[src/rtl/nasti_stream_pkg.sv]
`default_nettype none
// +--------------------------------------------------------------------------+
// | nasti_stream_pkg : shared width-conversion helpers for stream resizers   |
// | Revision 1.0                                                             |
// +--------------------------------------------------------------------------+
package nasti_stream_pkg;

    localparam int unsigned MAX_RATIO = 64;

    typedef logic [MAX_RATIO-1:0] mask_t;

    typedef enum logic [0:0] {
        ST_IDLE  = 1'b0,
        ST_DRAIN = 1'b1
    } drain_state_t;

    function automatic int unsigned calc_ratio(input int unsigned in_w, input int unsigned out_w);
        return in_w / out_w;
    endfunction

    function automatic int unsigned calc_sw(input int unsigned out_w);
        return out_w / 8;
    endfunction

    // Index vectors stay at least one bit wide so RATIO=1 still elaborates.
    function automatic int unsigned calc_idx_w(input int unsigned ratio);
        return (ratio > 1) ? $clog2(ratio) : 1;
    endfunction

    function automatic int lowest_set(input mask_t m);
        int r;
        r = 0;
        for (int i = MAX_RATIO - 1; i >= 0; i--) begin
            if (m[i]) r = i;
        end
        return r;
    endfunction

    function automatic int highest_set(input mask_t m);
        int r;
        r = 0;
        for (int i = 0; i < MAX_RATIO; i++) begin
            if (m[i]) r = i;
        end
        return r;
    endfunction

endpackage
`default_nettype wire

[src/rtl/nasti_stream_slice_sel.sv]
`default_nettype none
// +--------------------------------------------------------------------------+
// | nasti_stream_slice_sel : picks the lowest pending slice of a mask        |
// | Revision 1.0                                                             |
// +--------------------------------------------------------------------------+
module nasti_stream_slice_sel
    import nasti_stream_pkg::*;
#(
    parameter int unsigned RATIO = 4,
    parameter int unsigned IDX_W = calc_idx_w(RATIO)
) (
    input  logic [RATIO-1:0] mask,
    output logic [IDX_W-1:0] idx,
    output logic [RATIO-1:0] onehot,
    output logic             is_final
);

    mask_t w_ext;
    int    w_lo;
    int    w_hi;

    always_comb begin
        w_ext            = '0;
        w_ext[RATIO-1:0] = mask;
        w_lo             = lowest_set(w_ext);
        w_hi             = highest_set(w_ext);
        idx              = IDX_W'(w_lo);
        for (int i = 0; i < RATIO; i++) begin
            onehot[i] = (mask != '0) && (w_lo == i);
        end
        // Final means the emitted slice is also the last one still pending.
        is_final = (mask != '0) && (w_lo == w_hi);
    end

endmodule
`default_nettype wire

[src/rtl/nasti_stream_downsizer.sv]
`default_nettype none
// +--------------------------------------------------------------------------+
// | nasti_stream_downsizer : splits wide stream beats into narrow slices     |
// | Revision 1.0                                                             |
// +--------------------------------------------------------------------------+
module nasti_stream_downsizer
    import nasti_stream_pkg::*;
#(
    parameter int unsigned ID_WIDTH   = 1,
    parameter int unsigned DEST_WIDTH = 1,
    parameter int unsigned USER_WIDTH = 1,
    parameter int unsigned IN_WIDTH   = 64,
    parameter int unsigned OUT_WIDTH  = 16
) (
    input  logic                    aclk,
    input  logic                    aresetn,
    input  logic                    src_t_valid,
    output logic                    src_t_ready,
    input  logic [IN_WIDTH-1:0]     src_t_data,
    input  logic [IN_WIDTH/8-1:0]   src_t_strb,
    input  logic [IN_WIDTH/8-1:0]   src_t_keep,
    input  logic                    src_t_last,
    input  logic [ID_WIDTH-1:0]     src_t_id,
    input  logic [DEST_WIDTH-1:0]   src_t_dest,
    input  logic [USER_WIDTH-1:0]   src_t_user,
    output logic                    dest_t_valid,
    input  logic                    dest_t_ready,
    output logic [OUT_WIDTH-1:0]    dest_t_data,
    output logic [OUT_WIDTH/8-1:0]  dest_t_strb,
    output logic [OUT_WIDTH/8-1:0]  dest_t_keep,
    output logic                    dest_t_last,
    output logic [ID_WIDTH-1:0]     dest_t_id,
    output logic [DEST_WIDTH-1:0]   dest_t_dest,
    output logic [USER_WIDTH-1:0]   dest_t_user
);

    localparam int unsigned RATIO = calc_ratio(IN_WIDTH, OUT_WIDTH);
    localparam int unsigned SW    = calc_sw(OUT_WIDTH);
    localparam int unsigned IDX_W = calc_idx_w(RATIO);
    localparam int unsigned IN_SW = IN_WIDTH / 8;

    drain_state_t r_state;
    drain_state_t w_state_nxt;
    logic [RATIO-1:0] r_mask;
    logic [RATIO-1:0] w_mask_nxt;

    logic [IN_WIDTH-1:0]   r_data;
    logic [IN_SW-1:0]      r_strb;
    logic [IN_SW-1:0]      r_keep;
    logic                  r_last;
    logic [ID_WIDTH-1:0]   r_id;
    logic [DEST_WIDTH-1:0] r_dest;
    logic [USER_WIDTH-1:0] r_user;

    logic                  r_out_valid;
    logic [OUT_WIDTH-1:0]  r_out_data;
    logic [SW-1:0]         r_out_strb;
    logic [SW-1:0]         r_out_keep;
    logic                  r_out_last;
    logic [ID_WIDTH-1:0]   r_out_id;
    logic [DEST_WIDTH-1:0] r_out_dest;
    logic [USER_WIDTH-1:0] r_out_user;

    logic             w_dest_fire;
    logic             w_src_ready;
    logic             w_src_fire;
    logic [RATIO-1:0] w_new_mask;
    logic             w_new_nonempty;
    logic [IDX_W-1:0] w_cur_idx;
    logic [RATIO-1:0] w_cur_onehot;
    logic             w_cur_final;
    logic [RATIO-1:0] w_rem_mask;
    logic             w_from_hold;
    logic             w_from_src;
    logic             w_load;
    logic [RATIO-1:0] w_load_mask;
    logic [IDX_W-1:0] w_ld_idx;
    logic [RATIO-1:0] w_ld_onehot;
    logic             w_ld_final;
    logic             w_ld_last;
    logic [IN_WIDTH-1:0] w_ld_data;
    logic [IN_SW-1:0]    w_ld_strb;
    logic [IN_SW-1:0]    w_ld_keep;
    logic                w_unused_sel;

    // Each mask bit marks a slice that carries at least one kept byte.
    always_comb begin
        w_new_mask = '0;
        for (int unsigned i = 0; i < RATIO; i++) begin
            w_new_mask[i] = |src_t_keep[i*SW +: SW];
        end
        if ((w_new_mask == '0) && src_t_last) begin
            w_new_mask[0] = 1'b1;
        end
    end

    assign w_new_nonempty = (w_new_mask != '0);

    nasti_stream_slice_sel #(
        .RATIO (RATIO),
        .IDX_W (IDX_W)
    ) u_cur_sel (
        .mask     (r_mask),
        .idx      (w_cur_idx),
        .onehot   (w_cur_onehot),
        .is_final (w_cur_final)
    );

    assign w_dest_fire = r_out_valid && dest_t_ready;
    assign w_src_ready = (r_state == ST_IDLE) || (w_dest_fire && w_cur_final);
    assign w_src_fire  = src_t_valid && w_src_ready;
    assign w_rem_mask  = r_mask & ~w_cur_onehot;

    // The next output slice comes from the held beat while it still has
    // pending slices, otherwise from a freshly accepted beat.
    assign w_from_hold = w_dest_fire && !w_cur_final;
    assign w_from_src  = w_src_fire && w_new_nonempty;
    assign w_load      = w_from_hold || w_from_src;
    assign w_load_mask = w_from_hold ? w_rem_mask : w_new_mask;

    nasti_stream_slice_sel #(
        .RATIO (RATIO),
        .IDX_W (IDX_W)
    ) u_load_sel (
        .mask     (w_load_mask),
        .idx      (w_ld_idx),
        .onehot   (w_ld_onehot),
        .is_final (w_ld_final)
    );

    assign w_unused_sel = ^{w_cur_idx, w_ld_onehot};

    assign w_ld_data = w_from_hold ? r_data : src_t_data;
    assign w_ld_strb = w_from_hold ? r_strb : src_t_strb;
    assign w_ld_keep = w_from_hold ? r_keep : src_t_keep;
    assign w_ld_last = (w_from_hold ? r_last : src_t_last) && w_ld_final;

    always_comb begin
        w_state_nxt = r_state;
        w_mask_nxt  = r_mask;
        case (r_state)
            ST_IDLE: begin
                if (w_src_fire && w_new_nonempty) begin
                    w_state_nxt = ST_DRAIN;
                    w_mask_nxt  = w_new_mask;
                end
            end
            ST_DRAIN: begin
                if (w_dest_fire) begin
                    if (!w_cur_final) begin
                        w_mask_nxt = w_rem_mask;
                    end else if (w_src_fire && w_new_nonempty) begin
                        w_mask_nxt = w_new_mask;
                    end else begin
                        w_state_nxt = ST_IDLE;
                        w_mask_nxt  = '0;
                    end
                end
            end
            default: begin
                w_state_nxt = ST_IDLE;
                w_mask_nxt  = '0;
            end
        endcase
    end

    always_ff @(posedge aclk or negedge aresetn) begin
        if (!aresetn) begin
            r_state <= ST_IDLE;
            r_mask  <= '0;
        end else begin
            r_state <= w_state_nxt;
            r_mask  <= w_mask_nxt;
        end
    end

    always_ff @(posedge aclk or negedge aresetn) begin
        if (!aresetn) begin
            r_data <= '0;
            r_strb <= '0;
            r_keep <= '0;
            r_last <= 1'b0;
            r_id   <= '0;
            r_dest <= '0;
            r_user <= '0;
        end else if (w_src_fire) begin
            r_data <= src_t_data;
            r_strb <= src_t_strb;
            r_keep <= src_t_keep;
            r_last <= src_t_last;
            r_id   <= src_t_id;
            r_dest <= src_t_dest;
            r_user <= src_t_user;
        end
    end

    always_ff @(posedge aclk or negedge aresetn) begin
        if (!aresetn) begin
            r_out_valid <= 1'b0;
            r_out_data  <= '0;
            r_out_strb  <= '0;
            r_out_keep  <= '0;
            r_out_last  <= 1'b0;
            r_out_id    <= '0;
            r_out_dest  <= '0;
            r_out_user  <= '0;
        end else if (w_load) begin
            r_out_valid <= 1'b1;
            r_out_data  <= w_ld_data[w_ld_idx*OUT_WIDTH +: OUT_WIDTH];
            r_out_strb  <= w_ld_strb[w_ld_idx*SW +: SW];
            r_out_keep  <= w_ld_keep[w_ld_idx*SW +: SW];
            r_out_last  <= w_ld_last;
            r_out_id    <= w_from_hold ? r_id   : src_t_id;
            r_out_dest  <= w_from_hold ? r_dest : src_t_dest;
            r_out_user  <= w_from_hold ? r_user : src_t_user;
        end else if (w_dest_fire) begin
            r_out_valid <= 1'b0;
        end
    end

    assign src_t_ready  = w_src_ready;
    assign dest_t_valid = r_out_valid;
    assign dest_t_data  = r_out_data;
    assign dest_t_strb  = r_out_strb;
    assign dest_t_keep  = r_out_keep;
    assign dest_t_last  = r_out_last;
    assign dest_t_id    = r_out_id;
    assign dest_t_dest  = r_out_dest;
    assign dest_t_user  = r_out_user;

endmodule
`default_nettype wire

[config.mk]
export PLATFORM = ihp-sg13g2
export DESIGN_NAME = nasti_stream_downsizer
export DESIGN_NICKNAME = d
export VERILOG_FILES = /design/src/rtl/nasti_stream_pkg.sv /design/src/rtl/nasti_stream_slice_sel.sv /design/src/rtl/nasti_stream_downsizer.sv
export SDC_FILE = /design/constraint.sdc
export NUM_CORES = 1
export LEC_CHECK = 0
export ABC_CLOCK_PERIOD_IN_PS = 2200
export BUFFER_PORTS_ARGS = -buffer_cell sg13g2_buf_2
export CORE_UTILIZATION = 40
export DETAILED_ROUTE_END_ITERATION = 8
export SYNTH_ARGS = -nofsm -noshare
export SYNTH_HDL_FRONTEND = slang
export SYNTH_SLANG_ARGS = --single-unit
[constraint.sdc]
create_clock -name aclk -period 2.2 [get_ports aclk]
set_input_delay 0.44 -clock aclk [delete_from_list [all_inputs] [get_ports aclk]]
set_output_delay 0.44 -clock aclk [all_outputs]
set_load 0.02 [all_outputs]
==> results of run 1 <==
[sequential cells by signal, summed over array words and instances, names as in the netlist]
name          count
r_state           1
dest_t_id         1
r_dest            1
dest_t_keep       2
r_strb            8
dest_t_last       1
dest_t_strb       2
r_user            1
dest_t_data      16
r_data           64
r_mask            4
dest_t_user       1
r_last            1
dest_t_dest       1
dest_t_valid      1
r_keep            8
r_id              1
[worst register-to-register path: stages (launching register included)]
cell and delay (ns):
dfrbpq_1 0.21, buf_1 0.17, xor2_1 0.10, and2_2 0.11, or3_1 0.20, buf_1 0.14
a21oi_1 0.32, buf_1 0.24, and4_1 0.19, or3_1 0.08
[power groups by stage]
stage                     clock [mW]  sequential (mW)  combinational, mW
after global routing            3.15             4.71               3.21
final                           3.02             4.63               2.94
after global placement             0             4.66               2.88
after detailed placement           0             4.65               2.93
after floorplan                    0             4.60               2.22
after CTS                       3.04             4.64               2.94
[cell usage in the layout (no fill, tap or decap)]
cell | synthesis | final
mux2_1 | 90 | 90
or2_2 | 1 | 1
buf_8 | 13 | 36
nand2_1 | 16 | 16
buf_2 | 23 | 120
buf_16 | 1 | 16
xor2_1 | 1 | 1
a221oi_1 | 22 | 22
dfrbpq_1 | 114 | 114
inv_1 | 3 | 17
nor2_2 | 2 | 2
or4_1 | 2 | 2
and2_1 | 24 | 24
or3_2 | 1 | 1
and2_2 | 1 | 1
a22oi_1 | 1 | 1
a21o_1 | 40 | 40
a21oi_1 | 14 | 14
nor2_1 | 5 | 5
nor3_2 | 1 | 1
or2_1 | 4 | 4
nand3b_1 | 1 | 1
nand2_2 | 1 | 1
and3_1 | 3 | 3
a21oi_2 | 1 | 1
nor3_1 | 1 | 1
nand3_1 | 123 | 123
nor2b_1 | 4 | 4
buf_4 | 15 | 5
or3_1 | 22 | 22
nand2b_1 | 3 | 3
nor4_2 | 1 | 1
and4_1 | 21 | 21
buf_1 | 27 | 113
o21ai_1 | 96 | 96
[Yosys cell counts, types with 2 or more instances]
library cell,number,area share (%)
nand2_1,16,0.93
and4_1,21,2.5
nor2_2,2,0.18
o21ai_1,96,7.0
and2_1,24,1.8
a21o_1,40,4.1
nand3_1,123,9.0
a21oi_1,14,1.0
buf_2,23,1.7
mux2_1,90,13
buf_1,27,1.6
buf_4,15,1.8
and3_1,3,0.31
a221oi_1,22,2.6
or3_1,22,2.2
or4_1,2,0.23
nor2b_1,4,0.29
or2_1,4,0.29
nor2_1,5,0.29
nand2b_1,3,0.22
buf_8,13,2.5
dfrbpq_1,114,45
inv_1,3,0.13
[logic make-up (layout without fill, tap and decap cells)]
| family | after synthesis | after routing | share of synthesized area [%] |
|---|---|---|---|
| buffers and inverters | 82 | 307 | 7.96 |
| XOR/XNOR | 1 | 1 | 0.117 |
| AND/OR/NAND/NOR | 237 | 237 | 19.0 |
| AO/OA/AOI/OAI | 174 | 174 | 14.9 |
| flip-flops | 114 | 114 | 44.9 |
| multiplexers | 90 | 90 | 13.1 |
[per-layer routing]
layer	wire [um]	share of wire, %
Metal2	14800	50
Metal3	13500	46
Metal4	1270	4.3
Metal5	2	0.0068
[through the flow]
stage	instances	hold WS (ns)	worst slack (ns)	util, %	area, um2
2_1_floorplan	698	0.279	0.712	-	12400
3_3_place_gp	860	0.280	0.309	44.3	13500
3_5_place_dp	860	0.290	0.238	44.3	13500
4_1_cts	923	0.246	0.340	49.4	15100
5_1_grt	923	0.240	0.171	49.4	15100
6_report	923	0.265	0.311	49.4	15100
[layout make-up]
class	count	share of cell area, %
sequential	114	37.0
clock inverter	14	0.505
timing repair buffer	241	13.6
clock buffer	49	9.96
inverter	3	0.108
multi-input combinational	502	38.8
[final timing paths]
check	depth (start not counted)	slack, ns	startpoint	to
max in group asynchronous	4	1.21	aresetn	r_data[23]
min reg2reg	2	0.29	dest_t_last	dest_t_last
max	9	0.31	r_mask[0]	dest_t_data[6]
min	2	0.27	dest_t_ready	dest_t_valid
min in group asynchronous	1	0.35	aresetn	dest_t_data[12]
max reg2reg	9	0.31	r_mask[0]	dest_t_data[6]
==> impl_metrics.ini, run 1 <==
[floorplan]
die_y_um = 211
die_w_um = 211
rows = 46
tap-cell-count = 0
core_um2 = 30500
start_util_pct = 40.7
fp.dieArea_um2 = 44700
ios = 114

[drt]
wl_um = 29500
vias = 6145
drtIter0Drc = 384
post_drt_wl_per_cell_um = 32.0
via_per_inst = 6.66
drt_drc_violations_left = 0
drtAntennaViolNets = 0
drt_pass1_iterations = 4

[power]
power.density_nw_per_um2 = 702
p_total_mw = 10.6
p_sw_mw = 2.73
seqPwrFrac_pct = 43.7
combPwrFrac_pct = 27.8
p_clk_share_pct = 28.5
vdd_drop_max_uv = 8410
swShare_pct = 25.7
power.leakage_nw = 1070
p_int_mw = 7.87

[setup_path]
required_ns = 2.45
crit_fanout = 8
critPathMostFrequentCell = buf_1
crit_slowest_cell = a21oi_1
cp.arrival_ns = 2.14
critPathCaptureType = flop
cp_top_family = simple AND/OR/NAND/NOR gates
crit_chain = buf_1, xor2_1, and2_2, or3_1, buf_1, a21oi_1, buf_1, and4_1, or3_1
critical_path_class = flop to flop
critPathBufInv = 3
start_kind = flop
slowest_delay_ns = 0.32

[sta]
period_minus_slack_ns = 1.89
setup_viol = 0
fin_setup_tns_ns = 0
drv_slew = 0
rsz0062_at_grt = no
max_freq_mhz = 529
drv_fanout = 1
worstMarginPinSlew_ns = 0.376
period_share_pct = 85.9
hold_viol_final = 0
skew_ns = 0.00541
relSlewSlack_pct = 85.0

[global_route]
grt_pass1_wl_um = 44100
gr-usage-metal3_pct = 14.6
grtUsageTotal_pct = 8.77
grt_max_degree = 17
grt_pass1_vias = 6275
grt_most_used_layer = Metal2
antenna_found_initial = 0
metal4_usage_pct = 0.178
grt_overflow_total = 0
use_metal2_pct = 21.0

[clocking]
cts_root_buf = buf_8
cts_hold_buffers = 0
clkLatencyLatePin_ns = 0.37
clk_pin_slew_worst_paths_ns = 0.02
cts-htree-levels = 5
clock-sinks = 114
postCtsSetupRepairBufs = 0
cts_buffer_depth = 3
cts-buffers-inserted = 49
cts_resized = 0
cts_tree = built

[placed_design]
dp_hpwl_um = 23700
numPortBuffers = 113
gp_congestion = 0.512

[synth]
syn_inst = 698
ys_seq_area_share_pct = 44.9
synth_warnings = 1
syn_area_per_cell_um2 = 17.8
ys.flop_type = dfrbpq_1
ys_ff_latch = 114
ys_types = 35
netlist_area_um2 = 12400
synth_nets = 786

[cells_and_area]
multiInputGateArea_um2 = 5860
nNetsFinal = 999
num_antenna_cells = 0
area_growth_pct = 21.4
layout-drive-gt1-share_pct = 20.2
regArea_um2 = 5580
fillers = 1778

[run_status]
violations = max-fanout violations
status = complete, but fails checks

[hold_path]
hold_class = input pin to flop

[flow_run]
drv_cap = 0
Power figures use the tool's default switching activity.
==> inputs of run 2 (changes only) <==
--- a/config.mk
+++ b/config.mk
@@ -5,7 +5,7 @@
 export SDC_FILE = /design/constraint.sdc
 export NUM_CORES = 1
 export LEC_CHECK = 0
-export ABC_CLOCK_PERIOD_IN_PS = 2200
+export ABC_CLOCK_PERIOD_IN_PS = 1900
 export BUFFER_PORTS_ARGS = -buffer_cell sg13g2_buf_2
 export CORE_UTILIZATION = 40
 export DETAILED_ROUTE_END_ITERATION = 8
==> constraint.sdc (replaced) <==
create_clock -name aclk -period 1.9 [get_ports aclk]
set_input_delay 0.38 -clock aclk [delete_from_list [all_inputs] [get_ports aclk]]
set_output_delay 0.38 -clock aclk [all_outputs]
set_load 0.02 [all_outputs]
==> run 2 against run 1 <==
Net effect:
- the flow still finishes with violations (max-fanout violations)
- core utilization is 0.59 points higher
- first-iteration DRC count stayed put
- final area is 1.2% higher
- worst hold slack worse by 0.061 ns
- sequential share of layout area is 0.43 points lower
- maximum frequency is 7.6% higher
- global-route usage is 0.23 points higher
- via count is 0.33% higher
- clock power is 17% higher
- flip-flop and latch count stayed put
- clock skew is 0.0030 ns higher
- power is 18% higher
==> impl_metrics.ini, run 2 (synthesized netlist as in run 1, its figures left out) <==
[global_route]
grt_max_degree = 17
metal4_usage_pct = 0
grt_most_used_layer = Metal2
grt_pass1_vias = 6584
grt_pass1_wl_um = 45700
grt_overflow_total = 0
gr-usage-metal3_pct = 15.1
grtUsageTotal_pct = 9.00
antenna_found_initial = 0
use_metal2_pct = 21.6

[setup_path]
start_kind = flop
critPathCaptureType = flop
crit_fanout = 8
crit_start = r_mask[0]
critical_path_class = flop to flop
rr_startpoint = r_mask[0]
cp.arrival_ns = 2.00
required_ns = 2.15

[cells_and_area]
layout-drive-gt1-share_pct = 22.4
nNetsFinal = 1000
largest_reg_flops = 64
layout_commonest_cell = buf_2
regMostFlops = r_data
num_antenna_cells = 0
final_cell_mix = buf_2 (133), nand3_1 (123), dfrbpq_1 (114)
layout.cells.non_filler = 924
area_growth_pct = 22.8

[drt]
drtIter0Drc = 384
wl_um = 30300
drt_drc_violations_left = 0
drt_pass1_iterations = 4
vias = 6165
drtAntennaViolNets = 0
via_per_inst = 6.67
post_drt_wl_per_cell_um = 32.7

[floorplan]
ios = 114
die_y_um = 211
fp.dieArea_um2 = 44700
rows = 46
core_um2 = 30500
die_w_um = 211
tap-cell-count = 0
start_util_pct = 40.7

[power]
power.density_nw_per_um2 = 816
p_total_mw = 12.5
power.leakage_nw = 1060
vdd_drop_max_uv = 16200

[clocking]
clk_pin_slew_worst_paths_ns = 0.02
cts_root_buf = buf_8
postCtsSetupRepairBufs = 0
clock-sinks = 114
cts_resized = 0
cts-htree-levels = 5
clkLatencyLatePin_ns = 0.37
cts-buffers-inserted = 49
cts_hold_buffers = 0
cts_tree = built
cts_buffer_depth = 3

[sta]
worstMarginPinSlew_ns = 0.334
skew_ns = 0.00843
period_minus_slack_ns = 1.76
relSlewSlack_pct = 86.7
period_share_pct = 92.4
setup_viol = 0
drv_slew = 0
rsz0062_at_grt = no
drv_fanout = 1
max_freq_mhz = 570
hold_viol_final = 0
fin_setup_tns_ns = 0

[placed_design]
placed_cells = 861
dp_hpwl_um = 23900
numPortBuffers = 113
gp_congestion = 0.521

[hold_path]
hold_class = input pin to flop
hold_start = dest_t_ready

[run_status]
violations = max-fanout violations
status = complete, but fails checks

[flow_run]
drv_cap = 0
## run 2: cell type report
cell class,instances,area (um2)
Inverter,3,16.3
Multi-Input combinational cell,502,5860
Sequential cell,114,5580
Timing Repair Buffer,242,2230
Fill cell,1761,15300
Clock inverter,14,76.2
Clock buffer,49,1500
## run 2: critical path, cell delays in order, from the launching register on
cell and delay (ns):
dfrbpq_1 0.23, buf_2 0.14, or3_2 0.13, and3_1 0.29, buf_2 0.21, o21ai_1 0.09
a21o_1 0.13, a221oi_1 0.25, or3_1 0.15
## run 2: through the flow
stage	area [um2]	util, %	worst slack, ns	hold slack [ns]
final	15300	50.0	0.145	0.205
after global routing	15300	50.0	0.00810	0.174
after CTS	15300	50.0	0.136	0.177
after detailed placement	13700	44.8	0.0672	0.311
after global placement	13700	44.8	0.0948	0.302
after floorplan	12400	-	0.472	0.279
## run 2: routing by layer
layer   wire length [um]  vias to the layer above
Metal1                 -                     3096
Metal2             15300                     2947
Metal3             14200                      122
Metal4               788                        0
Metal5                 0                        -
## run 2: path summary, 6_finish.rpt
check / to / slack (ns) / depth (start not counted)
worst max-delay path: dest_t_data[7] / 0.14 / 8
worst min-delay path: dest_t_valid / 0.20 / 2
worst max register to register: dest_t_data[7] / 0.14 / 8
worst min register to register: r_dest / 0.31 / 1
max in group asynchronous: r_data[28] / 1.10 / 3
min in group asynchronous: dest_t_keep[1] / 0.28 / 1
## run 2: power by group
group	internal (mW)	switching [mW]
logic	1.80	1.75
registers	4.90	0.497
clock network	2.51	1.00
